===== config.mk =====
export PLATFORM = asap7
export DESIGN_NAME = uart_rx_ctrl_flat
export DESIGN_NICKNAME = d
export VERILOG_FILES = /design/src/rtl/uart_rx_ctrl_if.sv /design/src/rtl/uart_rx_ctrl.sv /design/src/flat_wrapper.sv
export SDC_FILE = /design/constraint.sdc
export NUM_CORES = 1
export LEC_CHECK = 0
export BUFFER_PORTS_ARGS = -buffer_cell BUFx3_ASAP7_75t_R
export CORE_MARGIN = 1
export CORE_UTILIZATION = 30
export CORNER = TC
export CTS_CLUSTER_DIAMETER = 20
export CTS_CLUSTER_SIZE = 16
export DETAILED_ROUTE_END_ITERATION = 16
export GPL_TIMING_DRIVEN = 0
export HOLD_SLACK_MARGIN = 3.0
export PLACE_DENSITY_LB_ADDON = 0.3
export SKIP_LAST_GASP = 1
export SYNTH_ARGS = -nofsm -noshare
export SYNTH_HDL_FRONTEND = slang
export SYNTH_SLANG_ARGS = --single-unit
export TNS_END_PERCENT = 100

===== constraint.sdc =====
# times in ps, capacitances in fF
create_clock -name clk -period 290 [get_ports clk]
set_input_delay 14.5 -clock clk [delete_from_list [all_inputs] [get_ports clk]]
set_output_delay 14.5 -clock clk [all_outputs]
set_load 1 [all_outputs]

===== src/rtl/uart_rx_ctrl_if.sv =====
// Signal bundle between the UART receive controller and its surroundings:
// the receiver side (tick, frame status, data), the consumer read port and
// the control/status lines. "slave" is the controller's view; "master" is
// the view of whatever drives it (receiver + consumer).
interface uart_rx_ctrl_if #(
  parameter int unsigned width      = 8,
  parameter int unsigned div_width  = 16,
  parameter int unsigned fifo_depth = 4
);
  localparam int unsigned cnt_w = $clog2(fifo_depth) + 1;

  logic                 enable;
  logic [div_width-1:0] divisor;
  logic                 baud_en_rx;
  logic                 rx_active;
  logic [width-1:0]     rx_data;
  logic                 rx_data_ready;
  logic [width-1:0]     rd_data;
  logic                 rd_valid;
  logic                 rd_ready;
  logic [cnt_w-1:0]     fifo_count;
  logic                 overrun;
  logic                 clr_overrun;
  logic                 idle_timeout;

  modport master (
    output enable, divisor, rx_active, rx_data, rx_data_ready, rd_ready, clr_overrun,
    input  baud_en_rx, rd_data, rd_valid, fifo_count, overrun, idle_timeout
  );

  modport slave (
    input  enable, divisor, rx_active, rx_data, rx_data_ready, rd_ready, clr_overrun,
    output baud_en_rx, rd_data, rd_valid, fifo_count, overrun, idle_timeout
  );
endinterface


===== src/rtl/uart_rx_ctrl.sv =====
// UART receive controller: programmable oversampling tick generator,
// edge-detected character capture into a first-word-fall-through FIFO,
// sticky overrun flag and a one-shot character-idle timeout.
module uart_rx_ctrl #(
  parameter int unsigned width         = 8,
  parameter int unsigned no_of_sample  = 16,
  parameter int unsigned div_width     = 16,
  parameter int unsigned fifo_depth    = 4,
  parameter int unsigned timeout_ticks = 4 * 10 * no_of_sample
) (
  input  logic           clk,
  input  logic           rst,
  uart_rx_ctrl_if.slave  bus
);

  localparam int unsigned ptr_w = $clog2(fifo_depth);
  localparam int unsigned cnt_w = ptr_w + 1;
  localparam int unsigned tmo_w = $clog2(timeout_ticks + 1);

  typedef enum logic {
    st_armed,
    st_fired
  } tmo_state_e;

  logic [div_width-1:0] tick_cnt;
  logic                 baud_q;

  logic                 rdy_q;
  logic                 capture;
  logic                 full;
  logic                 pop;
  logic                 wr_en;
  logic                 drop;

  logic [width-1:0]     mem [fifo_depth];
  logic [ptr_w-1:0]     wr_ptr;
  logic [ptr_w-1:0]     rd_ptr;
  logic [cnt_w-1:0]     count;
  logic                 overrun_q;

  logic [tmo_w-1:0]     tmo_cnt;
  logic                 reach_c;
  tmo_state_e           state;
  tmo_state_e           state_next;
  logic                 fire_c;
  logic                 idle_q;

  // Tick generator; >= compare recovers when divisor drops below the count
  always_ff @(posedge clk or posedge rst) begin
    if (rst) begin
      tick_cnt <= '0;
      baud_q   <= 1'b0;
    end else if (!bus.enable) begin
      tick_cnt <= '0;
      baud_q   <= 1'b0;
    end else if (tick_cnt >= bus.divisor) begin
      tick_cnt <= '0;
      baud_q   <= 1'b1;
    end else begin
      tick_cnt <= tick_cnt + div_width'(1);
      baud_q   <= 1'b0;
    end
  end

  // Completion level is registered so that only its rising edge captures
  always_ff @(posedge clk or posedge rst) begin
    if (rst) rdy_q <= 1'b0;
    else     rdy_q <= bus.rx_data_ready;
  end

  assign capture = bus.rx_data_ready & ~rdy_q;
  assign full    = (count == cnt_w'(fifo_depth));
  assign pop     = bus.rd_valid & bus.rd_ready;
  // A simultaneous pop frees the slot, so a full FIFO still accepts the write
  assign wr_en   = capture & (~full | pop);
  assign drop    = capture & full & ~pop;

  // Storage array, written at the tail on an accepted capture
  always_ff @(posedge clk or posedge rst) begin
    if (rst) begin
      for (int i = 0; i < int'(fifo_depth); i++) mem[i] <= '0;
    end else if (wr_en) begin
      mem[wr_ptr] <= bus.rx_data;
    end
  end

  // Pointers wrap naturally since the depth is a power of two
  always_ff @(posedge clk or posedge rst) begin
    if (rst) begin
      wr_ptr <= '0;
      rd_ptr <= '0;
    end else begin
      if (wr_en) wr_ptr <= wr_ptr + ptr_w'(1);
      if (pop)   rd_ptr <= rd_ptr + ptr_w'(1);
    end
  end

  // Occupancy: net change of the write and pop in this cycle
  always_ff @(posedge clk or posedge rst) begin
    if (rst) begin
      count <= '0;
    end else begin
      case ({wr_en, pop})
        2'b10:   count <= count + cnt_w'(1);
        2'b01:   count <= count - cnt_w'(1);
        default: count <= count;
      endcase
    end
  end

  // Sticky overrun; a drop in the same cycle as a clear wins
  always_ff @(posedge clk or posedge rst) begin
    if (rst)                  overrun_q <= 1'b0;
    else if (drop)            overrun_q <= 1'b1;
    else if (bus.clr_overrun) overrun_q <= 1'b0;
  end

  // Idle tick counter, cleared by line activity or a capture, saturating
  always_ff @(posedge clk or posedge rst) begin
    if (rst) begin
      tmo_cnt <= '0;
    end else if (bus.rx_active || capture) begin
      tmo_cnt <= '0;
    end else if (baud_q && (tmo_cnt != tmo_w'(timeout_ticks))) begin
      tmo_cnt <= tmo_cnt + tmo_w'(1);
    end
  end

  // The counter reaches the limit on this edge
  assign reach_c = baud_q && !bus.rx_active && !capture &&
                   (tmo_cnt == tmo_w'(timeout_ticks - 1));

  // Timeout arm state register
  always_ff @(posedge clk or posedge rst) begin
    if (rst) state <= st_armed;
    else     state <= state_next;
  end

  // Fire once per arming when the limit is reached with data pending
  always_comb begin
    state_next = state;
    fire_c     = 1'b0;
    case (state)
      st_armed: begin
        if (reach_c && (count != '0)) begin
          fire_c     = 1'b1;
          state_next = st_fired;
        end
      end
      st_fired: begin
        state_next = st_fired;
      end
    endcase
    if (capture) state_next = st_armed;
  end

  // Registered one-cycle timeout pulse
  always_ff @(posedge clk or posedge rst) begin
    if (rst) idle_q <= 1'b0;
    else     idle_q <= fire_c;
  end

  assign bus.baud_en_rx   = baud_q;
  assign bus.rd_valid     = (count != '0);
  assign bus.rd_data      = mem[rd_ptr];
  assign bus.fifo_count   = count;
  assign bus.overrun      = overrun_q;
  assign bus.idle_timeout = idle_q;

endmodule


===== src/flat_wrapper.sv =====
// flat-port wrapper written by rule: the top's interface ports become plain ports
module uart_rx_ctrl_flat 
#(
  parameter int unsigned width         = 8,
  parameter int unsigned no_of_sample  = 16,
  parameter int unsigned div_width     = 16,
  parameter int unsigned fifo_depth    = 4,
  parameter int unsigned timeout_ticks = 4 * 10 * no_of_sample
)
  (clk, rst, bus_enable, bus_divisor, bus_rx_active, bus_rx_data, bus_rx_data_ready, bus_rd_ready, bus_clr_overrun, bus_baud_en_rx, bus_rd_data, bus_rd_valid, bus_fifo_count, bus_overrun, bus_idle_timeout);
  uart_rx_ctrl_if #(.width(width), .div_width(div_width), .fifo_depth(fifo_depth)) bus_i ();
  input  logic clk;
  input  logic rst;
  input wire logic [$bits(bus_i.enable)-1:0] bus_enable;
  input wire logic [$bits(bus_i.divisor)-1:0] bus_divisor;
  input wire logic [$bits(bus_i.rx_active)-1:0] bus_rx_active;
  input wire logic [$bits(bus_i.rx_data)-1:0] bus_rx_data;
  input wire logic [$bits(bus_i.rx_data_ready)-1:0] bus_rx_data_ready;
  input wire logic [$bits(bus_i.rd_ready)-1:0] bus_rd_ready;
  input wire logic [$bits(bus_i.clr_overrun)-1:0] bus_clr_overrun;
  output wire logic [$bits(bus_i.baud_en_rx)-1:0] bus_baud_en_rx;
  output wire logic [$bits(bus_i.rd_data)-1:0] bus_rd_data;
  output wire logic [$bits(bus_i.rd_valid)-1:0] bus_rd_valid;
  output wire logic [$bits(bus_i.fifo_count)-1:0] bus_fifo_count;
  output wire logic [$bits(bus_i.overrun)-1:0] bus_overrun;
  output wire logic [$bits(bus_i.idle_timeout)-1:0] bus_idle_timeout;
  assign bus_i.enable = bus_enable;
  assign bus_i.divisor = bus_divisor;
  assign bus_i.rx_active = bus_rx_active;
  assign bus_i.rx_data = bus_rx_data;
  assign bus_i.rx_data_ready = bus_rx_data_ready;
  assign bus_i.rd_ready = bus_rd_ready;
  assign bus_i.clr_overrun = bus_clr_overrun;
  assign bus_baud_en_rx = bus_i.baud_en_rx;
  assign bus_rd_data = bus_i.rd_data;
  assign bus_rd_valid = bus_i.rd_valid;
  assign bus_fifo_count = bus_i.fifo_count;
  assign bus_overrun = bus_i.overrun;
  assign bus_idle_timeout = bus_i.idle_timeout;
  uart_rx_ctrl #(.width(width), .no_of_sample(no_of_sample), .div_width(div_width), .fifo_depth(fifo_depth), .timeout_ticks(timeout_ticks)) u_core (.clk(clk), .rst(rst), .bus(bus_i));
endmodule

===== asap7_excerpts/config.mk =====
# Excerpt of asap7/config.mk
# The design's config.mk overrides what is set with ?=.
export DONT_USE_CELLS          = *x1p*_ASAP7* *xp*_ASAP7*
export DONT_USE_CELLS          += SDF* ICG*
export PLACE_DENSITY ?= 0.60
export MIN_ROUTING_LAYER       ?= M2
export MIN_CLK_ROUTING_LAYER   ?= M4
export MAX_ROUTING_LAYER       ?= M7

===== asap7_excerpts/tech.lef =====
# Excerpt of asap7/lef/asap7_tech_1x_201209.lef
LAYER M1
  TYPE ROUTING ;
  DIRECTION VERTICAL ;
  PITCH 0.036 ;
  WIDTH 0.018 ;
END M1
LAYER M2
  TYPE ROUTING ;
  DIRECTION HORIZONTAL ;
  WIDTH 0.018 ;
  PITCH 0.045 0.036 ;
END M2
LAYER M3
  TYPE ROUTING ;
  DIRECTION VERTICAL ;
  PITCH 0.036 ;
  WIDTH 0.018 ;
END M3
LAYER M4
  TYPE ROUTING ;
  DIRECTION HORIZONTAL ;
  PITCH 0.048 ;
  WIDTH 0.024 ;
END M4
LAYER M5
  TYPE ROUTING ;
  DIRECTION VERTICAL ;
  PITCH 0.048 ;
  WIDTH 0.024 ;
END M5
LAYER M6
  TYPE ROUTING ;
  DIRECTION HORIZONTAL ;
  PITCH 0.064 ;
  WIDTH 0.032 ;
END M6
LAYER M7
  TYPE ROUTING ;
  DIRECTION VERTICAL ;
  PITCH 0.064 ;
  WIDTH 0.032 ;
  TYPE ROUTING ;
  DIRECTION VERTICAL ;
END M7
# Excerpt of asap7/lef/asap7sc7p5t_28_R_1x_220121a.lef
SITE asap7sc7p5t
  CLASS CORE ;
  SIZE 0.054 BY 0.270 ;
END asap7sc7p5t

===== asap7_excerpts/setRC.tcl =====
# Excerpt of asap7/setRC.tcl
# Resistance in kohm and capacitance in fF, per um of wire. Final timing uses extracted values instead.
set_layer_rc -layer M2 -resistance 4.62311E-02 -capacitance 1.84542E-01
set_layer_rc -layer M3 -resistance 3.63251E-02 -capacitance 1.53955E-01
set_layer_rc -layer M4 -resistance 2.03083E-02 -capacitance 1.89434E-01
set_layer_rc -layer M5 -resistance 1.93005E-02 -capacitance 1.71593E-01
set_layer_rc -layer M6 -resistance 1.18619E-02 -capacitance 1.76146E-01
set_layer_rc -layer M7 -resistance 1.25311E-02 -capacitance 1.47030E-01
set_wire_rc -signal -resistance 3.23151E-02 -capacitance 1.73323E-01
set_wire_rc -clock -resistance 5.13971E-02 -capacitance 1.44549E-01

===== asap7_excerpts/cells.lib =====
/* Parts of the Liberty data used for synthesis and timing (excerpt, values as in the source).
   Cells: for some kinds of gate, the type with the most total area after synthesis (run 1). It also
   covers part of the worst setup path after synthesis (run 1). Some of that path's arcs have their
   delay table, in full. Where several tables fit an arc's edges, the slowest sets its delay; tables
   that set no delay on this path are left out. Further tables are examples, with their first few
   index points only. All files have the units and conditions of the first. Other cells, attributes
   and tables are omitted. */
/* asap7/lib/NLDM/asap7sc7p5t_OA_RVT_TT_nldm_211120.lib.gz */
library (asap7sc7p5t_OA_RVT_TT_nldm_211120) {
  delay_model : table_lookup;
  capacitive_load_unit (1,ff);
  leakage_power_unit : "1pW";
  time_unit : "1ps";
  voltage_unit : "1V";
  nom_temperature : 25;
  nom_voltage : 0.7;
  operating_conditions (PVT_0P7V_25C) {
    process : 1;
    temperature : 25;
    voltage : 0.7;
  }
  cell (OA21x2_ASAP7_75t_R) {
    area : 0.10206;
    leakage_power () {
      value : 177.822;
    }
    pin (Y) {
      direction : output;
      function : "(A1 * B) + (A2 * B)";
    }
    pin (A1) {
      direction : input;
      capacitance : 0.554684;
      rise_capacitance : 0.547145;
      fall_capacitance : 0.554684;
    }
    pin (A2) {
      direction : input;
      capacitance : 0.584891;
      rise_capacitance : 0.583924;
      fall_capacitance : 0.584891;
    }
    pin (B) {
      direction : input;
      capacitance : 0.572654;
      rise_capacitance : 0.572654;
      fall_capacitance : 0.565111;
    }
  }
}
/* asap7/lib/NLDM/asap7sc7p5t_SEQ_RVT_TT_nldm_220123.lib */
library (asap7sc7p5t_SEQ_RVT_TT_nldm_220123) {
  power_lut_template (passive_power_template_7x1) {
    variable_1 : input_transition_time;
  }
  cell (DFFASRHQNx1_ASAP7_75t_R) {
    area : 0.37908;
    leakage_power () {
      value : 288.555;
    }
    pin (QN) {
      direction : output;
      function : "IQN";
    }
    pin (CLK) {
      direction : input;
      capacitance : 0.462899;
      rise_capacitance : 0.462899;
      fall_capacitance : 0.461096;
      internal_power () {
        when : "(!D * !RESETN * !SETN * !QN)";
        rise_power (passive_power_template_7x1) {
          index_1 ("5, 10, 20");
          values ( \
            "0.267014, 0.264108, 0.259228" \
          );
        }
      }
    }
    pin (D) {
      direction : input;
      capacitance : 0.561679;
      rise_capacitance : 0.561679;
      fall_capacitance : 0.558755;
    }
    pin (RESETN) {
      direction : input;
      capacitance : 0.73979;
      rise_capacitance : 0.73979;
      fall_capacitance : 0.737324;
    }
    pin (SETN) {
      direction : input;
      capacitance : 1.07945;
      rise_capacitance : 1.07724;
      fall_capacitance : 1.07945;
    }
    ff (IQN,IQNN) {
      clear : "!SETN";
      clocked_on : "CLK";
      next_state : "!D";
      preset : "!RESETN";
    }
  }
}
/* asap7/lib/NLDM/asap7sc7p5t_SIMPLE_RVT_TT_nldm_211120.lib.gz */
library (asap7sc7p5t_SIMPLE_RVT_TT_nldm_211120) {
  lu_table_template (delay_template_7x7_x1) {
    variable_1 : input_net_transition;
    variable_2 : total_output_net_capacitance;
  }
  power_lut_template (power_template_7x7_x1) {
    variable_1 : input_transition_time;
    variable_2 : total_output_net_capacitance;
  }
  cell (AND4x2_ASAP7_75t_R) {
    area : 0.11664;
    pin (Y) {
      direction : output;
      function : "(A * B * C * D)";
      timing () {
        related_pin : "D";
        timing_sense : positive_unate;
        timing_type : combinational;
        cell_rise (delay_template_7x7_x1) {
          index_1 ("5, 10, 20, 40, 80, 160, 320");
          index_2 ("1.44, 2.88, 5.76, 11.52, 23.04, 46.08, 92.16");
          values ( \
            "35.8505, 40.578, 48.2422, 61.3045, 85.008, 130.962, 222.242", \
            "36.7973, 41.5265, 49.1926, 62.25, 85.9679, 131.902, 223.204", \
            "38.3768, 43.1163, 50.7862, 63.8108, 87.5492, 133.474, 224.782", \
            "41.1233, 45.8647, 53.5304, 66.5507, 90.2884, 136.222, 227.52", \
            "45.4448, 50.3057, 58.1236, 71.3448, 95.1587, 141.118, 232.412", \
            "51.8977, 56.9762, 64.9899, 78.3974, 102.398, 148.633, 239.911", \
            "61.5785, 66.982, 75.4104, 89.1755, 113.499, 159.835, 251.369" \
          );
        }
      }
    }
    pin (A) {
      direction : input;
      capacitance : 0.594102;
      rise_capacitance : 0.593134;
      fall_capacitance : 0.594102;
    }
    pin (B) {
      direction : input;
      capacitance : 0.551155;
      rise_capacitance : 0.551155;
      fall_capacitance : 0.540222;
    }
    pin (C) {
      direction : input;
      capacitance : 0.548683;
      rise_capacitance : 0.548683;
      fall_capacitance : 0.536434;
    }
    pin (D) {
      direction : input;
      capacitance : 0.565816;
      rise_capacitance : 0.565816;
      fall_capacitance : 0.553128;
    }
  }
  cell (NAND2x1_ASAP7_75t_R) {
    area : 0.08748;
    leakage_power () {
      value : 91.2355;
    }
    pin (Y) {
      direction : output;
      function : "(!A) + (!B)";
      internal_power () {
        related_pin : "B";
        rise_power (power_template_7x7_x1) {
          index_1 ("5, 10");
          index_2 ("0.72, 1.44, 2.88");
          values ( \
            "0.193895, 0.201608, 0.207855", \
            "0.186267, 0.19231, 0.1993" \
          );
        }
      }
    }
    pin (A) {
      direction : input;
      capacitance : 0.990183;
      rise_capacitance : 0.990183;
      fall_capacitance : 0.953971;
    }
    pin (B) {
      direction : input;
      capacitance : 0.990331;
      rise_capacitance : 0.988843;
      fall_capacitance : 0.990331;
    }
  }
  cell (OR5x1_ASAP7_75t_R) {
    area : 0.11664;
    pin (Y) {
      direction : output;
      function : "(A) + (B) + (C) + (D) + (E)";
      timing () {
        related_pin : "C";
        timing_sense : positive_unate;
        timing_type : combinational;
        cell_fall (delay_template_7x7_x1) {
          index_1 ("5, 10, 20, 40, 80, 160, 320");
          index_2 ("0.72, 1.44, 2.88, 5.76, 11.52, 23.04, 46.08");
          values ( \
            "43.0348, 47.5751, 54.8242, 66.6973, 87.219, 125.387, 200.241", \
            "44.1317, 48.6544, 55.9246, 67.7961, 88.3239, 126.508, 201.35", \
            "46.1618, 50.6988, 57.9767, 69.8347, 90.3825, 128.526, 203.373", \
            "50.0224, 54.5835, 61.8386, 73.7033, 94.2386, 132.428, 207.255", \
            "56.4011, 61.1034, 68.5777, 80.5696, 101.269, 139.418, 214.275", \
            "65.8652, 70.776, 78.4537, 90.8087, 111.851, 150.493, 225.353", \
            "80.3674, 85.7189, 93.9004, 106.673, 128.13, 166.921, 242.318" \
          );
        }
      }
    }
    pin (A) {
      direction : input;
      capacitance : 0.516661;
      rise_capacitance : 0.516661;
      fall_capacitance : 0.515297;
    }
    pin (B) {
      direction : input;
      capacitance : 0.469667;
      rise_capacitance : 0.458156;
      fall_capacitance : 0.469667;
    }
    pin (C) {
      direction : input;
      capacitance : 0.468006;
      rise_capacitance : 0.456165;
      fall_capacitance : 0.468006;
    }
    pin (D) {
      direction : input;
      capacitance : 0.468636;
      rise_capacitance : 0.457041;
      fall_capacitance : 0.468636;
    }
    pin (E) {
      direction : input;
      capacitance : 0.505944;
      rise_capacitance : 0.493509;
      fall_capacitance : 0.505944;
    }
  }
  cell (XOR2x2_ASAP7_75t_R) {
    area : 0.16038;
    pin (Y) {
      direction : output;
      function : "(A * !B) + (!A * B)";
      timing () {
        related_pin : "B";
        timing_sense : negative_unate;
        timing_type : combinational;
        when : "A";
        cell_rise (delay_template_7x7_x1) {
          index_1 ("5, 10, 20, 40, 80, 160, 320");
          index_2 ("1.44, 2.88, 5.76, 11.52, 23.04, 46.08, 92.16");
          values ( \
            "32.5345, 36.3248, 42.84, 54.7157, 77.7193, 123.356, 214.509", \
            "34.2749, 38.0655, 44.5554, 56.4433, 79.4343, 125.095, 216.234", \
            "37.7394, 41.5295, 48.0387, 59.902, 82.9035, 128.555, 219.702", \
            "43.6157, 47.4716, 53.9766, 65.8144, 88.7999, 134.452, 225.6", \
            "52.0016, 55.7896, 62.2897, 74.1808, 97.1982, 142.854, 233.986", \
            "63.9462, 67.7605, 74.2719, 86.1931, 109.219, 154.952, 246.014", \
            "81.2097, 85.0174, 91.5746, 103.507, 126.559, 172.199, 263.328" \
          );
        }
      }
    }
    pin (A) {
      direction : input;
      capacitance : 0.920837;
      rise_capacitance : 0.839147;
      fall_capacitance : 0.920837;
    }
    pin (B) {
      direction : input;
      capacitance : 0.972031;
      rise_capacitance : 0.972031;
      fall_capacitance : 0.964337;
    }
  }
}

* Word level (Yosys, flattened, before mapping)
Index checks and enable logic that the tools add are counted.
Word-level totals: input port bits 31, register bits after elaboration 70, output and inout port bits 15
Operators by class: add/subtract/negate cells 6, multiplexer cells 19, bitwise operators 12, reduce and logical (&&, ||, !) cells 13, equality and inequality tests 5, magnitude comparators 4
Operators with widths (number):
- $bwmux 32 | 1
- $mux 16 | 2
- $mux 8 | 3
- $mux 10 | 2
- $add 16x1->16 const B | 1
- $bmux 8 s2 | 1
- $demux 8 s2 | 1
- $ge 16x16->1 | 1
- $add 10x1->10 const B | 1
- $eq 10x10->1 const B | 1
- $ne 10x10->1 const B | 1
- $mux 1 | 7
- $ge 3x3->1 const B | 2
- $logic_and 1x1->1 | 6
- $not 2->3 | 2
- $pmux 3 s2 | 1
- $reduce_bool 2->1 | 3
- $and 1x1->1 | 5
- $add 2x1->2 const B | 2
- $not 1->1 | 4
- $add 3x1->3 const B | 1
- $eq 3x3->1 const B | 1
- $lt 3x1->1 const B | 1
- $reduce_bool 3->1 | 1
- 7 further kinds | 8

* Depth between registers and ports, before layout
Gate-level depths: netlist (run 1).
depth in word-level cells 9, mapped depth 7, depth with buffers taken out 5

* Worst setup path after synthesis (run 1)
OpenSTA, ideal clock, no wires.
path type reg2reg, start point register u_core.tick_cnt[2], end point register u_core.tick_cnt[14], stages on the path, launching flop included 6, arrival 311.7 ps, setup time 21.8 ps, buffers on the path 0, path slack -43.5 ps, path through DFFASRHQNx1 OR5x1 OR4x1 OR4x1 XOR2x2 AND4x2
On the way: longest elaborated chain between the ends 3, elaborated cells between the ends (all ways) 4, those cells by class add/sub: 1; order compare: 1; mux: 2
Ends and longest elaborated chain:
- from (decl) | RTL line uart_rx_ctrl.sv:25 | logic [div_width-1:0] tick_cnt;
- from (signal assigned) | RTL line uart_rx_ctrl.sv:60 | tick_cnt <= tick_cnt + div_width'(1);
- $add 16x1->16 or $ge 16x16->1 (tied branches) | RTL line uart_rx_ctrl.sv:60, uart_rx_ctrl.sv:56
- $mux 16 * | RTL line uart_rx_ctrl.sv:56 | end else if (tick_cnt >= bus.divisor) begin
- $mux 16 * | RTL line uart_rx_ctrl.sv:53 | end else if (!bus.enable) begin
Mark *: on every way between the ends. The rest lies on a longest branch, timed or not. A chain may end at the register's enable or synchronous reset.

* Worst setup path after layout (run 1)
start point register u_core.tick_cnt[1], end point register u_core.tick_cnt[13]
Same word-level chain as after synthesis.

* Use of the excerpt's cells after synthesis (run 1)
Instances and area:
- DFFASRHQNx1 | number 70, area 26.536 sq um
- NAND2x1 | number 49, area 4.287 sq um
- OA21x2 | number 34, area 3.470 sq um
- XOR2x2 | number 9, area 1.443 sq um
- OR5x1 | number 4, area 0.467 sq um
- AND4x2 | number 2, area 0.233 sq um
- types not in the excerpt (21) | number 215, area 19.741 sq um
- total | number 383, area 56.177 sq um

* Worst setup path after synthesis (run 1), arc by arc
OpenSTA, ideal clock, no wires.
Launch: path type reg2reg, launch clock arrival 0.0 ps
Arcs:
- DFFASRHQNx1 | timing arc CLK->QN, edges rise->fall, slew at the input 0.0 ps, fanout 6, load 3.84 fF, cell delay 70.0 ps, arrival at the output 70.0 ps
- OR5x1 | timing arc C->Y, edges fall->fall, slew at the input 44.2 ps, fanout 6, load 4.06 fF, cell delay 67.4 ps, arrival at the output 137.4 ps
- OR4x1 | timing arc C->Y, edges fall->fall, slew at the input 39.4 ps, fanout 5, load 3.58 fF, cell delay 56.1 ps, arrival at the output 193.5 ps
- OR4x1 | timing arc D->Y, edges fall->fall, slew at the input 33.7 ps, fanout 2, load 1.92 fF, cell delay 48.1 ps, arrival at the output 241.6 ps
- XOR2x2 | timing arc B->Y, edges fall->rise, slew at the input 22.9 ps, fanout 1, load 0.57 fF, cell delay 36.3 ps, arrival at the output 277.9 ps
- AND4x2 | timing arc D->Y, edges rise->rise, slew at the input 9.6 ps, fanout 1, load 0.56 fF, cell delay 33.8 ps, arrival at the output 311.7 ps
At the end point: arrival 311.7 ps, required time 268.2 ps, path slack -43.5 ps

==> results of run 1 <==
how the worst min path moves through the flow:
stage                       from                  end  slack, ps  cells after the start
2_1_floorplan  bus_rx_data_ready         u_core.rdy_q          4                      0
3_3_place_gp   bus_rx_data_ready         u_core.rdy_q         20                      1
3_5_place_dp   bus_rx_data_ready         u_core.rdy_q         21                      1
4_1_cts               bus_enable  u_core.tick_cnt[10]          4                      4
5_1_grt           bus_rx_data[6]       u_core.mem[14]          3                      4
6_report          bus_rx_data[6]       u_core.mem[14]          8                      4
registers in the layout, summed over array words and instances, names as in the netlist:
| name | flops |
|---|---|
| u_core.state | 1 |
| u_core.tick_cnt | 16 |
| u_core.mem | 32 |
| u_core.bus.overrun | 1 |
| u_core.bus.idle_timeout | 1 |
| u_core.bus.fifo_count | 3 |
| u_core.bus.baud_en_rx | 1 |
| u_core.rd_ptr | 2 |
| u_core.rdy_q | 1 |
| u_core.wr_ptr | 2 |
| u_core.tmo_cnt | 10 |
metal layers:
metal  global-route usage  vias to the layer above
M1                      -                     1649
M2                  0.123                     2351
M3                  0.128                      170
M4                 0.0257                       38
M5                 0.0150                        0
M6                      0                        0
M7                      0                        -
placed cells by master (no fill, tap or decap), types with 2 or more instances in the layout:
cell,netlist,final
OR4x1,10,9
BUFx16f,0,2
INVx6,0,2
BUFx6f,1,7
AOI21x1,4,4
INVx1,33,31
DFFASRHQNx1,70,70
AND4x1,13,13
AND3x1,20,19
AND2x2,7,7
OA22x2,3,3
OAI21x1,14,14
OA211x2,14,14
OA21x2,34,34
NOR2x1,11,11
TIEHIx1,1,70
AND4x2,2,2
BUFx2,18,45
BUFx4,0,9
XOR2x2,9,9
MAJx2,6,6
OR2x2,9,9
INVx4,0,3
OR3x1,16,16
XNOR2x2,10,10
OR5x1,4,4
BUFx3,0,83
AO21x1,22,22
NAND2x1,49,49
cell type report:
class | instances | area (um^2) | share of cell area
Buffer | 15 | 1.56 | 0.0208
Tie cell | 70 | 3.06 | 0.0408
Multi-Input combinational cell | 260 | 26.7 | 0.356
Timing Repair Buffer | 124 | 11.0 | 0.147
Clock buffer | 11 | 1.30 | 0.0173
Tap cell | 100 | 2.92 | 0.0388
Sequential cell | 70 | 26.5 | 0.353
Inverter | 33 | 1.49 | 0.0198
Clock inverter | 5 | 0.496 | 0.00660
timing repair:
item	4_1_cts	5_1_grt
gates cloned	1	0
endpoints found under the setup margin	57	42
hold endpoints to repair	71	20
setup buffers	27	10
resized for setup	14	8
hold buffers	33	7
pin swaps	7	2
power groups by stage:
stage | registers (mW) | logic (mW) | clock network, mW
floorplan | 0.415 | 0.363 | 0
detailed placement | 0.421 | 0.474 | 0
finish | 0.408 | 0.521 | 0.204
CTS | 0.407 | 0.506 | 0.209
global placement | 0.421 | 0.467 | 0
global route | 0.413 | 0.548 | 0.219
cell families after synthesis:
kind of cell | share of synthesized area
AOI/OAI and AO/OA | 0.178
xor gates and xnor gates | 0.0542
other | 0.000779
adders and majority gates | 0.0140
buffers and inverters | 0.0516
and+or+nand+nor | 0.229
DFF | 0.472
metrics by stage:
| stage | total power, mW | TNS [ps] | setup WS, ps | hold WS [ps] | cell area (um^2) |
|---|---|---|---|---|---|
| 2_1_floorplan | 0.778 | -140 | -41.8 | 4.12 | 59.2 |
| 3_3_place_gp | 0.888 | -577 | -60.1 | 20.5 | 66.0 |
| 3_5_place_dp | 0.895 | -603 | -60.9 | 20.7 | 66.6 |
| 4_1_cts | 1.12 | -132 | -19.3 | 4.39 | 73.4 |
| 5_1_grt | 1.18 | -192 | -26.6 | 3.19 | 75.1 |
| 6_report | 1.13 | -106 | -21.8 | 8.27 | 75.1 |
worst register-to-register path, stage by stage (launching register included):
cell and delay (ps):
DFFASRHQNx1 64, OR5x1 56, OR4x1 50, BUFx3 26, OR3x1 32, XOR2x2 35
AND4x1 31
==> flow_summary.toml, run 1 <==
[grt]
grt_max_degree = 30
grt_pass1_wl_um = 1920
gr-usage-all-layers = 0.0601
grt_pass1_vias = 4019
overflow = 0

[setup_path]
cp_top_family = "simple AND/OR/NAND/NOR gates"
path_depth = 6
ff2ff_setup_slack_ps = -22
worstSetupEndpointType = "register"
r2r-start = "u_core.tick_cnt[1]"
r2r-end = "u_core.tick_cnt[13]"
crit_slowest_cell = "DFFASRHQNx1"
crit_fanout = 3
critPathBufInv = 1
path_cells = "OR5x1 -> OR4x1 -> BUFx3 -> OR3x1 -> XOR2x2 -> AND4x1"
worstSetupStartpoint = "u_core.tick_cnt[1]"
arrival_ps = 358
cpPeakStageDelay_ps = 64
crit_required_ps = 336
reg2regPathDepth = 6
crit_end = "u_core.tick_cnt[13]"
worst-setup-path-type = "reg2reg"
cp-start-kind = "register"

[synthesis]
ys_seq_area_frac = 0.472
synth_top_area_share = 0.472
synth_top_flop_cell = "DFFASRHQNx1"
synthCells = 383
synth.distinct_cells = 27
synth_top_cell_by_area = "DFFASRHQNx1"
synth_area_um2 = 56.2
synth.avg_cell_area_um2 = 0.147
synth.ff_latch_count = 70
synthArstFlopShare = 1.00
yosysWarningCount = 1
synth_area_leaders = "DFFASRHQNx1, NAND2x1, OA21x2"
synth_most_common_cell = "DFFASRHQNx1"
ys_top_cells_by_count = "DFFASRHQNx1, NAND2x1, OA21x2"

[route]
wl_m3_um = 614
drt_wl_total_um = 1160
drcViolationCount = 0
firstDrtPassIters = 4
ant_nets = 0
dr.first_iter.drc_count = 69
wl_per_cell_um = 1.68
wl_m4_um = 75
avgViaCountPerCell = 6.12
num_vias = 4208
wl_m2_um = 438
top_layer = "M5"

[timing]
setup_viol = 17
relSlewSlack = 0.763
rsz0062_at_grt = "yes"
worstMarginPinSlew_ps = 75.8
post-route-period-util = 1.08
fin_skew_ps = 3.70
fin_ws_ps = -21.8
hold_violations = 0
period_minus_slack_ps = 312
timing.final.max_slew_violations = 0
fmax_ghz = 3.21

[floorplan]
fp.dieH_um = 15.7
num_io_pins = 46
start_util = 0.306
dieWidth_um = 15.7
num_rows = 50
core_um2 = 184
die-area_um2 = 246

[clock_tree]
clock_latency_ps = 64
tritoncts = "built"
numCtsBuffers = 9
clk_pin_slew_ps = 25
htree_levels = 3
cts-root-buf = "BUFx4"
clock_sinks = 70
clockBufferDepth = 2

[pwr]
p_seq_frac = 0.360
internal_power_mw = 0.742
max-vdd-ir-drop_uv = 3600
switching_power_mw = 0.391
pwr-share-clk = 0.180
power_density_nw_per_um2 = 15100
p_leak_nw = 58.9
combinationalPowerShare = 0.460
switching_share = 0.345

[outcome]
violations = "negative setup slack"
outcome = "complete, but fails checks"

[cells_and_area]
fill_cells = 907
syn_to_final_growth_pct = 33.7
drive_gt1_frac = 0.432
fin_util = 0.409
finalNonFillerCells = 688
fin_nets = 614
antenna_cells = 0

[placed_design]
dp.cells = 598
hpwl_um = 806
portBuffers = 44
gp_congestion = 0.526

[hold_path]
min_path_type = "in2reg"

[run]
max_cap_violations = 0
No activity file was read; power rests on OpenSTA's default activity.
==> run 2, diff against run 1 <==
--- a/config.mk
+++ b/config.mk
@@ -6,8 +6,9 @@
 export NUM_CORES = 1
 export LEC_CHECK = 0
 export BUFFER_PORTS_ARGS = -buffer_cell BUFx3_ASAP7_75t_R
+export CAP_MARGIN = 20
 export CORE_MARGIN = 1
-export CORE_UTILIZATION = 30
+export CORE_UTILIZATION = 54
 export CORNER = TC
 export CTS_CLUSTER_DIAMETER = 20
 export CTS_CLUSTER_SIZE = 16
==> run 2 against run 1 <==
Against the previous run:
- the run still ends with negative setup slack unresolved
- count of clock-buffer cells in the layout increased by 4
- critical endpoint is now u_core.tick_cnt[14]
- flip-flop and latch count unchanged
- first-iteration DRC count increased by 77%
- final cell count decreased by 3.5%
- non-clock buffer count increased by 2
- clock skew increased by 2.3 ps
- hold slack improved by 2.5 ps
==> flow_summary.toml, run 2 (synthesis results as in run 1) <==
[route]
wl_m3_um = 599
wl_m4_um = 90
firstDrtPassIters = 3
dr.first_iter.drc_count = 122
drcViolationCount = 0
wl_m2_um = 395
drt_wl_total_um = 1130
avgViaCountPerCell = 6.48
wl_per_cell_um = 1.70
num_vias = 4300
ant_nets = 0

[timing]
relSlewSlack = 0.764
fin_ws_ps = -19.9
timing.final.max_slew_violations = 0
setup_viol = 17
fin_skew_ps = 5.99
period_minus_slack_ps = 310
rsz0062_at_grt = "yes"
hold_slack_ps = 10.8
hold_violations = 0
worstMarginPinSlew_ps = 75.4
fmax_ghz = 3.23
post-route-period-util = 1.07

[floorplan]
die-area_um2 = 149
fp.dieH_um = 12.2
num_rows = 37
core_um2 = 101
start_util = 0.554
num_io_pins = 46
dieWidth_um = 12.2

[grt]
gr-usage-all-layers = 0.0964
grt_pass1_wl_um = 1880
grt_max_degree = 33
overflow = 0
grt_pass1_vias = 4086

[cells_and_area]
layout_common_cells = "BUFx3, DFFASRHQNx1, TIEHIx1"
fin_util = 0.734
antenna_cells = 0
largest_reg_flops = 32
fin_nets = 616
drive_gt1_frac = 0.434
max_flop_register = "u_core.mem"
final_cell_area_um2 = 74.5
final_common_cell = "BUFx3"
reg.largest.list = "u_core.mem (32), u_core.tick_cnt (16), u_core.tmo_cnt (10)"
syn_to_final_growth_pct = 32.5

[setup_path]
cp-start-kind = "register"
worstSetupStartpoint = "u_core.tick_cnt[0]"
arrival_ps = 363
r2r-start = "u_core.tick_cnt[0]"
crit_fanout = 4
crit_path_frequent_cell = "OR4x1"
worstSetupEndpointType = "register"
worst-setup-path-type = "reg2reg"
cpPeakStageDelay_ps = 68
path_cells = "OR5x1 -> OR4x1 -> OR4x1 -> XOR2x2 -> AND4x2"
crit_required_ps = 343
reg2regPathDepth = 5
crit_slowest_cell = "DFFASRHQNx1"

[placed_design]
dpl_cell_area_um2 = 65.9
gp_congestion = 0.537
hpwl_um = 742
portBuffers = 44
dp_slack_ps = -59.3

[pwr]
max-vdd-ir-drop_uv = 7520
power_mw = 1.13
power_density_nw_per_um2 = 15200
p_leak_nw = 58.9

[clock_tree]
cts-root-buf = "BUFx2"
tritoncts = "built"
clock_sinks = 70
htree_levels = 3
clock_latency_ps = 65
numCtsBuffers = 9
clockBufferDepth = 2
clk_pin_slew_ps = 36

[hold_path]
min_path_cells = 5
min_path_type = "in2reg"
worstHoldStart = "bus_rd_ready"

[outcome]
outcome = "complete, but fails checks"
violations = "negative setup slack"

[run]
max_cap_violations = 0
## run 2: changes by cell type in the layout (fill, tap and decap cells not counted)
cell,before,now
BUFx4f,1,2
OR3x2,0,1
AND3x2,1,0
BUFx8,1,3
INVx6,2,0
INVx4,3,1
BUFx2,45,58
BUFx4,9,0
BUFx3,83,81
OR3x1,16,15
AND3x1,19,20
BUFx10,1,2
## run 2: final timing paths
| path | to | slack (ps) |
|---|---|---|
| setup / recovery | u_core.tick_cnt[14] | -20 |
| setup reg to reg | u_core.tick_cnt[14] | -20 |
| hold reg to reg | u_core.state | 60 |
| hold / removal | u_core.bus.fifo_count[1] | 11 |
| min in group asynchronous | u_core.tmo_cnt[5] | 12 |
| max in group asynchronous | u_core.mem[22] | 212 |
## run 2: through the flow
step	cells	TNS [ps]
6_report	664	-161
5_1_grt	664	-257
4_1_cts	652	-151
3_5_place_dp	572	-516
3_3_place_gp	570	-475
2_1_floorplan	452	-140
## run 2: layer usage
layer  GRT usage  vias up  share of wire
M1             -     1653              -
M2         0.207     2363           0.35
M3         0.205      245           0.53
M4        0.0209       39          0.080
M5        0.0384        0          0.039
M6             0        0              0
M7             0        -              0
## run 2: layout make-up
class | instances | area (um^2)
tap | 74 | 2.16
clock buffer | 15 | 1.66
tie | 70 | 3.06
sequential | 70 | 26.5
multi-input combinational | 260 | 26.7
inverter | 33 | 1.49
timing repair buffer | 126 | 11.1
clock inverter | 1 | 0.0875
buffer | 15 | 1.60
fill | 528 | 27.0
## run 2: worst max-delay path, delay by kind of cell, from the launching register on
kind	cells	cell delay, ps
AND/OR/NAND/NOR	4	192
flip-flops	1	68
XOR/XNOR	1	36
## run 2: report_power, final
part / switching, mW / internal [mW]
Clock: 0.101 / 0.0991
Combinational: 0.217 / 0.304
Sequential: 0.0619 / 0.346
## run 2: repair_timing
item | CTS | global route
hold endpoints to repair | 100 | 13
cloned | 1 | 0
pin swaps | 8 | 8
hold buffers | 40 | 4
endpoints found under the setup margin | 56 | 37
setup buffers | 27 | 8
resized for setup | 13 | 11
